File: config.mk
export PLATFORM = ihp-sg13g2
export DESIGN_NAME = block_batcher_flat
export DESIGN_NICKNAME = d
export VERILOG_FILES = /design/src/rtl/block_batcher_if.sv /design/src/rtl/block_batcher.sv /design/src/flat_wrapper.sv
export SDC_FILE = /design/constraint.sdc
export NUM_CORES = 1
export LEC_CHECK = 0
export BUFFER_PORTS_ARGS = -buffer_cell sg13g2_buf_2
export CAP_MARGIN = 25
export CORE_AREA = 24 24 408 411
export DETAILED_ROUTE_END_ITERATION = 8
export DIE_AREA = 0 0 432 435
export PLACE_DENSITY = 0.41
export SLEW_MARGIN = 30
export SYNTH_ARGS = -nofsm -noshare
export SYNTH_HDL_FRONTEND = slang
export SYNTH_SLANG_ARGS = --single-unit
File: constraint.sdc
create_clock -name clk -period 1.58 [get_ports clk]
set_clock_uncertainty 0.05 [all_clocks]
set_input_delay 0.474 -clock clk [delete_from_list [all_inputs] [get_ports clk]]
set_output_delay 0.474 -clock clk [all_outputs]
set_load 0.01 [all_outputs]
File: src/rtl/block_batcher_if.sv
// ----------------------------------------------------------------------------
// block_batcher_if
// Bundles both valid/ready streams of the block batcher.
//   in_data/in_valid/in_last/in_ready  : word stream from the byte receiver
//   out_data/out_valid/out_ready       : block stream towards the AES core
//   out_last                           : head block closes a message
//   out_words                          : data (non-pad) words in the head block
// Modports:
//   slave  - the batcher itself (consumes words, produces blocks)
//   master - whatever drives words in and takes blocks out
// ----------------------------------------------------------------------------
interface block_batcher_if #(
   parameter int WORD_W  = 8,
   parameter int BLOCK_W = 128
);
   localparam int WORDS = BLOCK_W / WORD_W;
   localparam int OW    = $clog2(WORDS + 1);

   logic [WORD_W-1:0]  in_data;
   logic               in_valid;
   logic               in_last;
   logic               in_ready;
   logic [BLOCK_W-1:0] out_data;
   logic               out_valid;
   logic               out_ready;
   logic               out_last;
   logic [OW-1:0]      out_words;

   modport slave (
      input  in_data, in_valid, in_last, out_ready,
      output in_ready, out_data, out_valid, out_last, out_words
   );

   modport master (
      output in_data, in_valid, in_last, out_ready,
      input  in_ready, out_data, out_valid, out_last, out_words
   );
endinterface

File: src/rtl/block_batcher.sv
// ----------------------------------------------------------------------------
// block_batcher
// Packs WORD_W-bit words into BLOCK_W-bit blocks and queues up to DEPTH
// finished blocks. A word flagged in_last closes the current block early;
// the unused slots are zero filled (PAD_MODE=0) or filled with PKCS#7-style
// pad bytes (PAD_MODE=1). LSB_FIRST selects whether the first word lands in
// the most- or least-significant slot.
// Ports:
//   clk   - rising-edge clock
//   reset - asynchronous, active-low reset
//   bus   - block_batcher_if.slave carrying the word and block streams
// ----------------------------------------------------------------------------
module block_batcher #(
   parameter int WORD_W    = 8,
   parameter int BLOCK_W   = 128,
   parameter int DEPTH     = 2,
   parameter int PAD_MODE  = 0,
   parameter int LSB_FIRST = 0
) (
   input logic            clk,
   input logic            reset,
   block_batcher_if.slave bus
);
   localparam int WORDS = BLOCK_W / WORD_W;
   localparam int BYTES = WORD_W / 8;
   localparam int CNT_W = $clog2(WORDS);
   localparam int OW    = $clog2(WORDS + 1);
   localparam int PTR_W = (DEPTH > 1) ? $clog2(DEPTH) : 1;
   localparam int FC_W  = $clog2(DEPTH + 1);

   logic [CNT_W-1:0]   cnt;
   logic [BLOCK_W-1:0] asm_q;
   logic [BLOCK_W-1:0] blk_next;
   logic [7:0]         pad_byte;
   logic               accept;
   logic               complete;
   logic               pop;
   logic               fifo_full;
   logic               fifo_empty;

   logic [BLOCK_W-1:0] mem_data  [DEPTH];
   logic               mem_last  [DEPTH];
   logic [OW-1:0]      mem_words [DEPTH];
   logic [PTR_W-1:0]   wr_ptr;
   logic [PTR_W-1:0]   rd_ptr;
   logic [FC_W-1:0]    fifo_count;

   // Low bit of slot i; slot 0 is the first word of a block.
   function automatic int slot_lo(input int i);
      return (LSB_FIRST != 0) ? i * WORD_W : (WORDS - 1 - i) * WORD_W;
   endfunction

   function automatic logic [PTR_W-1:0] ptr_inc(input logic [PTR_W-1:0] p);
      return (p == PTR_W'(DEPTH - 1)) ? '0 : p + PTR_W'(1);
   endfunction

   // in_ready comes from the registered count only, so a full FIFO stalls
   // every word, even ones that would not complete a block.
   assign fifo_full     = (fifo_count == FC_W'(DEPTH));
   assign fifo_empty    = (fifo_count == '0);
   assign bus.in_ready  = !fifo_full;
   assign bus.out_valid = !fifo_empty;

   assign accept   = bus.in_valid && !fifo_full;
   assign complete = accept && ((cnt == CNT_W'(WORDS - 1)) || bus.in_last);
   assign pop      = !fifo_empty && bus.out_ready;

   // Block as it would look with the current word merged in. The assembly
   // register keeps unused slots at zero, so zero fill needs no extra work;
   // PKCS#7 fill only touches slots beyond the closing word.
   always_comb begin
      pad_byte = 8'((WORDS - 1 - int'(cnt)) * BYTES);
      blk_next = asm_q;
      for (int i = 0; i < WORDS; i++) begin
         if (int'(cnt) == i)
            blk_next[slot_lo(i) +: WORD_W] = bus.in_data;
         else if ((PAD_MODE == 1) && bus.in_last && (i > int'(cnt)))
            blk_next[slot_lo(i) +: WORD_W] = {BYTES{pad_byte}};
      end
   end

   // Assembly register: restarts empty after every completed block.
   always_ff @(posedge clk or negedge reset) begin
      if (!reset) begin
         cnt   <= '0;
         asm_q <= '0;
      end else if (accept) begin
         if (complete) begin
            cnt   <= '0;
            asm_q <= '0;
         end else begin
            cnt   <= cnt + CNT_W'(1);
            asm_q <= blk_next;
         end
      end
   end

   // FIFO storage; entries are only visible through the valid-gated outputs,
   // so they need no reset.
   always_ff @(posedge clk) begin
      if (complete) begin
         mem_data[wr_ptr]  <= blk_next;
         mem_last[wr_ptr]  <= bus.in_last;
         mem_words[wr_ptr] <= OW'(cnt) + OW'(1);
      end
   end

   // FIFO pointers and occupancy; push and pop on one edge cancel out.
   always_ff @(posedge clk or negedge reset) begin
      if (!reset) begin
         wr_ptr     <= '0;
         rd_ptr     <= '0;
         fifo_count <= '0;
      end else begin
         if (complete)
            wr_ptr <= ptr_inc(wr_ptr);
         if (pop)
            rd_ptr <= ptr_inc(rd_ptr);
         if (complete && !pop)
            fifo_count <= fifo_count + FC_W'(1);
         else if (pop && !complete)
            fifo_count <= fifo_count - FC_W'(1);
      end
   end

   assign bus.out_data  = fifo_empty ? '0 : mem_data[rd_ptr];
   assign bus.out_last  = fifo_empty ? 1'b0 : mem_last[rd_ptr];
   assign bus.out_words = fifo_empty ? '0 : mem_words[rd_ptr];
endmodule

File: src/flat_wrapper.sv
// flat-port wrapper written by rule: the top's interface ports become plain ports
module block_batcher_flat 
#(
   parameter int WORD_W    = 8,
   parameter int BLOCK_W   = 128,
   parameter int DEPTH     = 2,
   parameter int PAD_MODE  = 0,
   parameter int LSB_FIRST = 0
)
  (clk, reset, bus_in_data, bus_in_valid, bus_in_last, bus_out_ready, bus_in_ready, bus_out_data, bus_out_valid, bus_out_last, bus_out_words);
  block_batcher_if #(.WORD_W(WORD_W), .BLOCK_W(BLOCK_W)) bus_i ();
  input logic clk;
  input logic reset;
  input wire logic [$bits(bus_i.in_data)-1:0] bus_in_data;
  input wire logic [$bits(bus_i.in_valid)-1:0] bus_in_valid;
  input wire logic [$bits(bus_i.in_last)-1:0] bus_in_last;
  input wire logic [$bits(bus_i.out_ready)-1:0] bus_out_ready;
  output wire logic [$bits(bus_i.in_ready)-1:0] bus_in_ready;
  output wire logic [$bits(bus_i.out_data)-1:0] bus_out_data;
  output wire logic [$bits(bus_i.out_valid)-1:0] bus_out_valid;
  output wire logic [$bits(bus_i.out_last)-1:0] bus_out_last;
  output wire logic [$bits(bus_i.out_words)-1:0] bus_out_words;
  assign bus_i.in_data = bus_in_data;
  assign bus_i.in_valid = bus_in_valid;
  assign bus_i.in_last = bus_in_last;
  assign bus_i.out_ready = bus_out_ready;
  assign bus_in_ready = bus_i.in_ready;
  assign bus_out_data = bus_i.out_data;
  assign bus_out_valid = bus_i.out_valid;
  assign bus_out_last = bus_i.out_last;
  assign bus_out_words = bus_i.out_words;
  block_batcher #(.WORD_W(WORD_W), .BLOCK_W(BLOCK_W), .DEPTH(DEPTH), .PAD_MODE(PAD_MODE), .LSB_FIRST(LSB_FIRST)) u_core (.clk(clk), .reset(reset), .bus(bus_i));
endmodule
==> flow_results.xml, run 1 <==
<?xml version="1.0" encoding="UTF-8"?>
<metrics>
  <group name="grt">
    <metric name="first_global_vias" unit="">15408</metric>
    <metric name="global_route.overflow_total" unit="">0</metric>
    <metric name="grt_start_max_net_pins" unit="">9</metric>
    <metric name="initial_antenna_violation_count" unit="">0</metric>
    <metric name="grt_first_pass_wirelength" unit="mm">123.5</metric>
    <metric name="grt_usage" unit="%">5.790</metric>
  </group>
  <group name="layout">
    <metric name="area_growth" unit="%">26.02</metric>
    <metric name="layout.nets" unit="">2416</metric>
    <metric name="post_layout_nonfiller_instances" unit="">2407</metric>
    <metric name="layout-drive-gt1-share" unit="%">22.06</metric>
    <metric name="num_antenna_cells" unit="">0</metric>
  </group>
  <group name="placement">
    <metric name="portBuffers" unit="">148</metric>
    <metric name="dp_hpwl" unit="mm">65.32</metric>
    <metric name="post-place-ws" unit="ps">-79.54</metric>
    <metric name="dpl.cell_count" unit="">2321</metric>
    <metric name="gp_routability_congestion" unit="">0.4864</metric>
  </group>
  <group name="route">
    <metric name="route.detailed.vias_per_inst" unit="">5.736</metric>
    <metric name="route.final.wire_length" unit="mm">85.38</metric>
    <metric name="metal3RoutedLength" unit="mm">40.75</metric>
    <metric name="remaining_antenna_violation_count_after_routing" unit="">0</metric>
    <metric name="route.layer.metal2.wl" unit="mm">44.21</metric>
    <metric name="drtPass1Iterations" unit="">4</metric>
    <metric name="avgRoutedWirePerCell" unit="um">35.47</metric>
    <metric name="number_of_drc_violations_after_detailed_routing_iteration_0" unit="">507</metric>
    <metric name="metal4_wl" unit="um">422</metric>
    <metric name="routed-via-count" unit="">13806</metric>
    <metric name="post-route-drc-count" unit="">0</metric>
  </group>
  <group name="clock_network">
    <metric name="clock-root-buffer" unit="">sg13g2_buf_16</metric>
    <metric name="cts_hold_repair.buffers" unit="">0</metric>
    <metric name="clk_pin_slew" unit="ps">30</metric>
    <metric name="cts_sinks" unit="">404</metric>
    <metric name="cts_buffers" unit="">60</metric>
    <metric name="clockBufferDepth" unit="">3</metric>
    <metric name="tritoncts_clock_tree" unit="">built</metric>
    <metric name="clkLatencyLatePin" unit="ps">300</metric>
    <metric name="clock_tree.htree_level_count" unit="">3</metric>
  </group>
  <group name="outcome">
    <metric name="violations" unit="">negative setup slack</metric>
    <metric name="status" unit="">complete, but fails checks</metric>
  </group>
  <group name="worst_setup_path">
    <metric name="reg2reg_to" unit="">u_core.asm_q[66]$_DFFE_PN0P_</metric>
    <metric name="timing.critical_path.from" unit="">u_core.rd_ptr$_DFFE_PN0P_</metric>
    <metric name="path_cells" unit="">buf_8 &gt; buf_16 &gt; buf_16 &gt; buf_16 &gt; nand2b_1 &gt; a21oi_2 &gt; buf_2</metric>
    <metric name="critPathMaxStageDelay" unit="ps">210</metric>
    <metric name="worst-r2r-setup-slack" unit="ps">110</metric>
    <metric name="crit_path_end_kind" unit="">output port</metric>
    <metric name="timing.critical_path.required" unit="ps">1060</metric>
    <metric name="worst_ep_arrival_time" unit="ps">1150</metric>
    <metric name="critical_path.slowest_cell" unit="">sg13g2_dfrbpq_2</metric>
    <metric name="critical-path-top-cell-by-count" unit="">sg13g2_buf_16</metric>
    <metric name="critical_path.reg2reg.startpoint" unit="">u_core.cnt[0]$_DFFE_PN0P_</metric>
    <metric name="worst-setup-path-type" unit="">reg -&gt; out</metric>
    <metric name="critical_path_peak_fanout" unit="">6</metric>
    <metric name="critical_path.startpoint_type" unit="">register</metric>
    <metric name="worstSetupEndpoint" unit="">bus_out_data[88]</metric>
    <metric name="worstRegToRegCells" unit="">6</metric>
  </group>
  <group name="timing">
    <metric name="final.period_utilization" unit="%">106.0</metric>
    <metric name="count_of_pins_over_their_slew_limit" unit="">0</metric>
    <metric name="timing.hold.ws" unit="ps">222.2</metric>
    <metric name="maxClockFrequency" unit="GHz">0.5971</metric>
    <metric name="finalHoldViolCount" unit="">0</metric>
    <metric name="period_needed" unit="ps">1675</metric>
    <metric name="worst_slew_margin" unit="%">87.98</metric>
    <metric name="tightest_slew" unit="ps">301.4</metric>
    <metric name="fanout_violations" unit="">0</metric>
    <metric name="setup_violations" unit="">111</metric>
    <metric name="post-route-worst-setup-slack" unit="ps">-94.79</metric>
    <metric name="timing.setup.tns" unit="ps">-4544</metric>
    <metric name="rsz0062_at_grt" unit="">yes</metric>
  </group>
  <group name="synthesis">
    <metric name="syn-cell-area" unit="sq um">36500</metric>
    <metric name="synth_cell_type_count" unit="">33</metric>
    <metric name="synth.avg_cell_area" unit="sq um">20.46</metric>
    <metric name="synth_seq_area_share" unit="%">54.22</metric>
    <metric name="synth_flop_cell" unit="">sg13g2_dfrbpq_1</metric>
    <metric name="synth_seq_cells" unit="">404</metric>
    <metric name="synth_warnings" unit="">1</metric>
    <metric name="syn-instance-count" unit="">1784</metric>
  </group>
  <group name="floorplanning">
    <metric name="floorplan.initialDensity" unit="%">24.90</metric>
    <metric name="tapcell.inserted" unit="">0</metric>
    <metric name="io_pins" unit="">149</metric>
    <metric name="row_count" unit="">101</metric>
    <metric name="die-area" unit="sq um">187900</metric>
    <metric name="floorplan.die.width" unit="um">432</metric>
    <metric name="die_h" unit="um">435</metric>
    <metric name="coreArea" unit="sq um">146600</metric>
  </group>
  <group name="run">
    <metric name="drv_cap" unit="">0</metric>
  </group>
  <group name="hold_path">
    <metric name="worstHoldPathType" unit="">reg -&gt; reg</metric>
  </group>
  <group name="power">
    <metric name="power-per-cell-area" unit="nW/um^2">780.8</metric>
    <metric name="ir_worst_vdd" unit="V">0.01190</metric>
    <metric name="total_leakage_power" unit="uW">6.606</metric>
  </group>
</metrics>
power breakdown:
part           internal, uW  switching (uW)
registers             15900             510
logic                  5960            4390
clock network          5980            3210
worst min path at each step:
stage	from	end	depth (start not counted)
final	u_core.asm_q[6]$_DFFE_PN0P_	u_core.asm_q[6]$_DFFE_PN0P_	1
after global routing	u_core.asm_q[1]$_DFFE_PN0P_	u_core.asm_q[1]$_DFFE_PN0P_	1
after CTS	u_core.asm_q[6]$_DFFE_PN0P_	u_core.asm_q[6]$_DFFE_PN0P_	1
after detailed placement	u_core.asm_q[6]$_DFFE_PN0P_	u_core.asm_q[6]$_DFFE_PN0P_	1
after global placement	u_core.asm_q[7]$_DFFE_PN0P_	u_core.asm_q[7]$_DFFE_PN0P_	1
after floorplan	u_core.asm_q[0]$_DFFE_PN0P_	u_core.asm_q[0]$_DFFE_PN0P_	1
repair_timing:
item,4_1_cts,5_1_grt
setup buffers,7,15
resized for setup,208,65
pin swaps,42,39
endpoints found under the setup margin,136,136
per-layer routing:
metal / GRT usage [%] / vias to the layer above / share of wire [%]
Metal1: - / 7349 / -
Metal2: 13.30 / 6369 / 52
Metal3: 10.12 / 88 / 48
Metal4: 0.01324 / 0 / 0.49
Metal5: 0 / - / 0
registers in the layout, summed over array words and instances, names as in the netlist:
name,flops
u_core.mem_words,10
u_core.mem_last,2
u_core.rd_ptr,1
u_core.asm_q,128
u_core.wr_ptr,1
u_core.mem_data,256
u_core.fifo_count,2
u_core.cnt,4
cell usage after synthesis (26+ instances only):
cell type / n / share of area (%)
sg13g2_a21oi_1: 137 / 3.4
sg13g2_mux2_1: 366 / 18
sg13g2_nor2_1: 86 / 1.7
sg13g2_buf_2: 40 / 0.99
sg13g2_nand2b_1: 137 / 3.4
sg13g2_inv_1: 35 / 0.52
sg13g2_nand2_1: 172 / 3.4
sg13g2_buf_1: 60 / 1.2
sg13g2_o21ai_1: 59 / 1.5
sg13g2_buf_8: 26 / 1.7
sg13g2_buf_4: 36 / 1.4
sg13g2_a21o_1: 107 / 3.7
sg13g2_dfrbpq_1: 404 / 54
per-stage QoR:
stage	total power (uW)	util, %	area [sq um]
after global routing	37380	31.38	46000
after detailed placement	24330	27.80	40750
after floorplan	21200	-	38440
after CTS	35460	30.87	45260
after global placement	24280	27.80	40750
final	35920	31.38	46000
cells in the final DEF, fill, tap and decap left out, types with 10 or more instances in the layout:
cell type,n
sg13g2_nor3_1,10
sg13g2_nor2_1,85
sg13g2_a21o_1,107
sg13g2_buf_4,23
sg13g2_and2_1,14
sg13g2_tiehi,268
sg13g2_dfrbpq_1,402
sg13g2_buf_1,120
sg13g2_a21oi_1,36
sg13g2_inv_1,34
sg13g2_buf_2,215
sg13g2_nand2_1,166
sg13g2_mux2_1,366
sg13g2_a22oi_1,19
sg13g2_a21oi_2,101
sg13g2_o21ai_1,59
sg13g2_buf_8,68
sg13g2_nand2b_1,137
sg13g2_nor2b_1,13
sg13g2_nand3_1,19
sg13g2_buf_16,105
area by class of cell:
cell class | instances | area (sq um)
multi-input combinational | 1167 | 14510
tie | 268 | 1945
fill | 9509 | 100600
clock buffer | 65 | 2948
inverter | 36 | 214.1
sequential | 404 | 19800
clock inverter | 1 | 10.89
timing repair buffer | 466 | 6574
kinds of logic after synthesis:
family	synth area share [%]
other cells	0.01988
flops	54.22
simple gates	10.54
buf+inv	7.590
mux	18.19
compound gates	9.198
xor+xnor	0.2386
worst max-delay path, delay by kind of cell (launching register included):
| kind | cells | cell delay [ps] |
|---|---|---|
| AO/OA/AOI/OAI | 1 | 100 |
| flip-flops | 1 | 210 |
| buffers and inverters | 5 | 460 |
| AND/OR/NAND/NOR | 1 | 90 |
No activity file was read; power rests on OpenSTA's default activity.
==> inputs of run 2 (changes only) <==
--- a/config.mk
+++ b/config.mk
@@ -15,3 +15,4 @@
 export SYNTH_ARGS = -nofsm -noshare
 export SYNTH_HDL_FRONTEND = slang
 export SYNTH_SLANG_ARGS = --single-unit
+export TNS_END_PERCENT = 1
==> run 2 against run 1 <==
  * The flow still finishes with violations (negative setup slack)
  * Power fell by 2.0%
  * Sequential share of layout area rose by 0.64 points
  * Maximum frequency rose by 0.28%
  * Sequential power barely moved
  * Core utilization fell by 0.46 points
  * Count of clock-buffer cells in the layout did not move
  * Register-to-register slack barely moved
  * Critical path type unchanged
==> flow_results.xml, run 2 (synthesized netlist as in run 1, its figures left out) <==
<?xml version="1.0" encoding="UTF-8"?>
<metrics>
  <group name="outcome">
    <metric name="status" unit="">complete, but fails checks</metric>
    <metric name="violations" unit="">negative setup slack</metric>
  </group>
  <group name="worst_setup_path">
    <metric name="reg2reg_to" unit="">u_core.asm_q[66]$_DFFE_PN0P_</metric>
    <metric name="critical-path-top-cell-by-count" unit="">sg13g2_buf_8</metric>
    <metric name="critPathMaxStageDelay" unit="ps">220</metric>
    <metric name="worst_ep_arrival_time" unit="ps">1150</metric>
    <metric name="critical_path.startpoint_type" unit="">register</metric>
    <metric name="critical_path_peak_fanout" unit="">8</metric>
    <metric name="critical_path_buf_inv_count" unit="">5</metric>
    <metric name="critical_path.slowest_cell" unit="">sg13g2_dfrbpq_2</metric>
    <metric name="worst-setup-path-type" unit="">reg -&gt; out</metric>
    <metric name="worst-r2r-setup-slack" unit="ps">100</metric>
    <metric name="crit_path_end_kind" unit="">output port</metric>
    <metric name="crit_family" unit="">buffers and inverters</metric>
    <metric name="timing.critical_path.required" unit="ps">1060</metric>
    <metric name="worstRegToRegCells" unit="">6</metric>
    <metric name="path_cells" unit="">buf_8 &gt; buf_16 &gt; buf_8 &gt; buf_8 &gt; nand2b_1 &gt; a21oi_2 &gt; buf_2</metric>
    <metric name="critical_path.reg2reg.startpoint" unit="">u_core.cnt[0]$_DFFE_PN0P_</metric>
  </group>
  <group name="power">
    <metric name="power_frac_seq" unit="%">46.5</metric>
    <metric name="p_int" unit="uW">27230</metric>
    <metric name="net-switching-power" unit="uW">7950</metric>
    <metric name="total_leakage_power" unit="uW">6.631</metric>
    <metric name="sw_frac_of_total" unit="%">22.59</metric>
    <metric name="ir_worst_vdd" unit="V">0.01305</metric>
    <metric name="power-per-cell-area" unit="nW/um^2">776.3</metric>
    <metric name="power.clock.fraction" unit="%">26.1</metric>
    <metric name="comb_power_share" unit="%">27.4</metric>
  </group>
  <group name="grt">
    <metric name="grt_start_max_net_pins" unit="">9</metric>
    <metric name="initial_antenna_violation_count" unit="">0</metric>
    <metric name="first_global_vias" unit="">15357</metric>
    <metric name="grt_first_pass_wirelength" unit="mm">123.1</metric>
    <metric name="global_route.overflow_total" unit="">0</metric>
    <metric name="grt_usage" unit="%">5.774</metric>
  </group>
  <group name="floorplanning">
    <metric name="row_count" unit="">101</metric>
    <metric name="floorplan.initialDensity" unit="%">24.90</metric>
    <metric name="tapcell.inserted" unit="">0</metric>
    <metric name="die_h" unit="um">435</metric>
    <metric name="coreArea" unit="sq um">146600</metric>
    <metric name="die-area" unit="sq um">187900</metric>
    <metric name="floorplan.die.width" unit="um">432</metric>
    <metric name="io_pins" unit="">149</metric>
  </group>
  <group name="timing">
    <metric name="finalHoldViolCount" unit="">0</metric>
    <metric name="period_needed" unit="ps">1670</metric>
    <metric name="final.period_utilization" unit="%">105.7</metric>
    <metric name="worst_slew_margin" unit="%">86.62</metric>
    <metric name="setup_violations" unit="">121</metric>
    <metric name="fanout_violations" unit="">0</metric>
    <metric name="tightest_slew" unit="ps">335.5</metric>
    <metric name="rsz0062_at_grt" unit="">yes</metric>
    <metric name="timing.setup.tns" unit="ps">-3742</metric>
    <metric name="maxClockFrequency" unit="GHz">0.5988</metric>
    <metric name="post-route-worst-setup-slack" unit="ps">-90.09</metric>
    <metric name="count_of_pins_over_their_slew_limit" unit="">0</metric>
  </group>
  <group name="route">
    <metric name="drtPass1Iterations" unit="">4</metric>
    <metric name="remaining_antenna_violation_count_after_routing" unit="">0</metric>
    <metric name="route.final.wire_length" unit="mm">85.00</metric>
    <metric name="avgRoutedWirePerCell" unit="um">35.55</metric>
    <metric name="number_of_drc_violations_after_detailed_routing_iteration_0" unit="">498</metric>
    <metric name="post-route-drc-count" unit="">0</metric>
    <metric name="route.detailed.vias_per_inst" unit="">5.754</metric>
    <metric name="routed-via-count" unit="">13758</metric>
  </group>
  <group name="clock_network">
    <metric name="cts_buffers" unit="">60</metric>
    <metric name="clock-root-buffer" unit="">sg13g2_buf_16</metric>
    <metric name="clkLatencyLatePin" unit="ps">300</metric>
    <metric name="clock_tree.htree_level_count" unit="">3</metric>
    <metric name="tritoncts_clock_tree" unit="">built</metric>
    <metric name="clockBufferDepth" unit="">3</metric>
    <metric name="clk_pin_slew" unit="ps">30</metric>
    <metric name="cts_sinks" unit="">404</metric>
  </group>
  <group name="layout">
    <metric name="area_growth" unit="%">24.16</metric>
    <metric name="multi_input_area" unit="sq um">14440</metric>
    <metric name="cell_area_after_layout" unit="sq um">45320</metric>
    <metric name="most_frequent_cells_in_the_layout" unit="">sg13g2_dfrbpq_1, sg13g2_mux2_1, sg13g2_tiehi</metric>
    <metric name="final_core_utilization" unit="%">30.92</metric>
    <metric name="biggestRegsByFlops" unit="">u_core.mem_data: 256 flops, u_core.asm_q: 128 flops, u_core.mem_words: 10 flops</metric>
    <metric name="registers.top_by_ff_count" unit="">u_core.mem_data</metric>
    <metric name="fillerInstances" unit="">9552</metric>
    <metric name="num_antenna_cells" unit="">0</metric>
    <metric name="largest_register_ffs" unit="">256</metric>
    <metric name="layout_commonest_cell" unit="">sg13g2_dfrbpq_1</metric>
    <metric name="post_layout_nonfiller_instances" unit="">2391</metric>
    <metric name="layout.nets" unit="">2400</metric>
    <metric name="layout-drive-gt1-share" unit="%">21.25</metric>
    <metric name="final-seq-area" unit="sq um">19790</metric>
  </group>
  <group name="run">
    <metric name="drv_cap" unit="">0</metric>
  </group>
  <group name="hold_path">
    <metric name="min_path_cells" unit="">1</metric>
    <metric name="worstHoldPathType" unit="">reg -&gt; reg</metric>
    <metric name="worst_hold_path.endpoint" unit="">u_core.asm_q[6]$_DFFE_PN0P_</metric>
    <metric name="hp-start" unit="">u_core.asm_q[6]$_DFFE_PN0P_</metric>
  </group>
  <group name="placement">
    <metric name="placement.cell_area" unit="sq um">40750</metric>
    <metric name="dpl.cell_count" unit="">2321</metric>
    <metric name="portBuffers" unit="">148</metric>
    <metric name="gp_routability_congestion" unit="">0.4864</metric>
    <metric name="post-place-ws" unit="ps">-79.54</metric>
    <metric name="dp_hpwl" unit="mm">65.32</metric>
  </group>
</metrics>
[run 2: metrics by stage]
stage | total power (uW) | hold slack (ps)
final | 35190 | 222.4
after global routing | 36650 | 232.1
after CTS | 34950 | 225.0
after detailed placement | 24330 | 218.0
after global placement | 24280 | 215.8
after floorplan | 21200 | 206.1
[run 2: metal layers]
| layer | vias up | routed length, um | global-route usage, % |
|---|---|---|---|
| Metal1 | 7311 | - | - |
| Metal5 | - | 0 | 0 |
| Metal2 | 6350 | 43700 | 13.27 |
| Metal3 | 97 | 40660 | 10.10 |
| Metal4 | 0 | 630 | 0 |
[run 2: final cells by class]
| cell class | instances | share of cell area (%) |
|---|---|---|
| sequential | 404 | 43.67 |
| multi-input combinational | 1167 | 31.85 |
| timing repair buffer | 450 | 13.21 |
| clock buffer | 65 | 6.505 |
| tie | 268 | 4.291 |
| inverter | 36 | 0.4484 |
| clock inverter | 1 | 0.02402 |
[run 2: worst reg2reg max path, stage delays in order (launching register included)]
cell	delay [ps]
sg13g2_dfrbpq_1	240
sg13g2_buf_1	190
sg13g2_nand3_1	220
sg13g2_a221oi_1	250
sg13g2_buf_1	230
sg13g2_nor2b_1	70
sg13g2_a21o_1	110
[run 2: power by group through the flow]
stage	Clock [uW]	Sequential, uW	Combinational [uW]
after global placement	0	16500	7820
final	9200	16400	9630
after floorplan	0	16300	4940
after global routing	9720	16500	10500
after CTS	9330	16400	9250
after detailed placement	0	16500	7860
[run 2: worst max-delay path by stage]
stage / start / endpoint / slack, ps / cells past startpoint
2_1_floorplan: bus_in_valid / u_core.mem_data[0][70]$_DFFE_PP_ / 130 / 8
4_1_cts: u_core.rd_ptr$_DFFE_PN0P_ / bus_out_data[116] / -180 / 6
5_1_grt: u_core.rd_ptr$_DFFE_PN0P_ / bus_out_data[88] / -220 / 7
6_report: u_core.rd_ptr$_DFFE_PN0P_ / bus_out_data[88] / -90 / 7
3_3_place_gp: u_core.fifo_count[0]$_DFFE_PN0P_ / bus_out_data[70] / -40 / 6
3_5_place_dp: bus_in_last / u_core.asm_q[58]$_DFFE_PN0P_ / -80 / 8
[run 2: repair_timing]
| item | 4_1_cts | 5_1_grt |
|---|---|---|
| pin swaps | 24 | 30 |
| cloned | 0 | 0 |
| setup buffers | 2 | 2 |
| resized for setup | 165 | 60 |
| hold buffers | 0 | 0 |
| endpoints found under the setup margin | 136 | 136 |
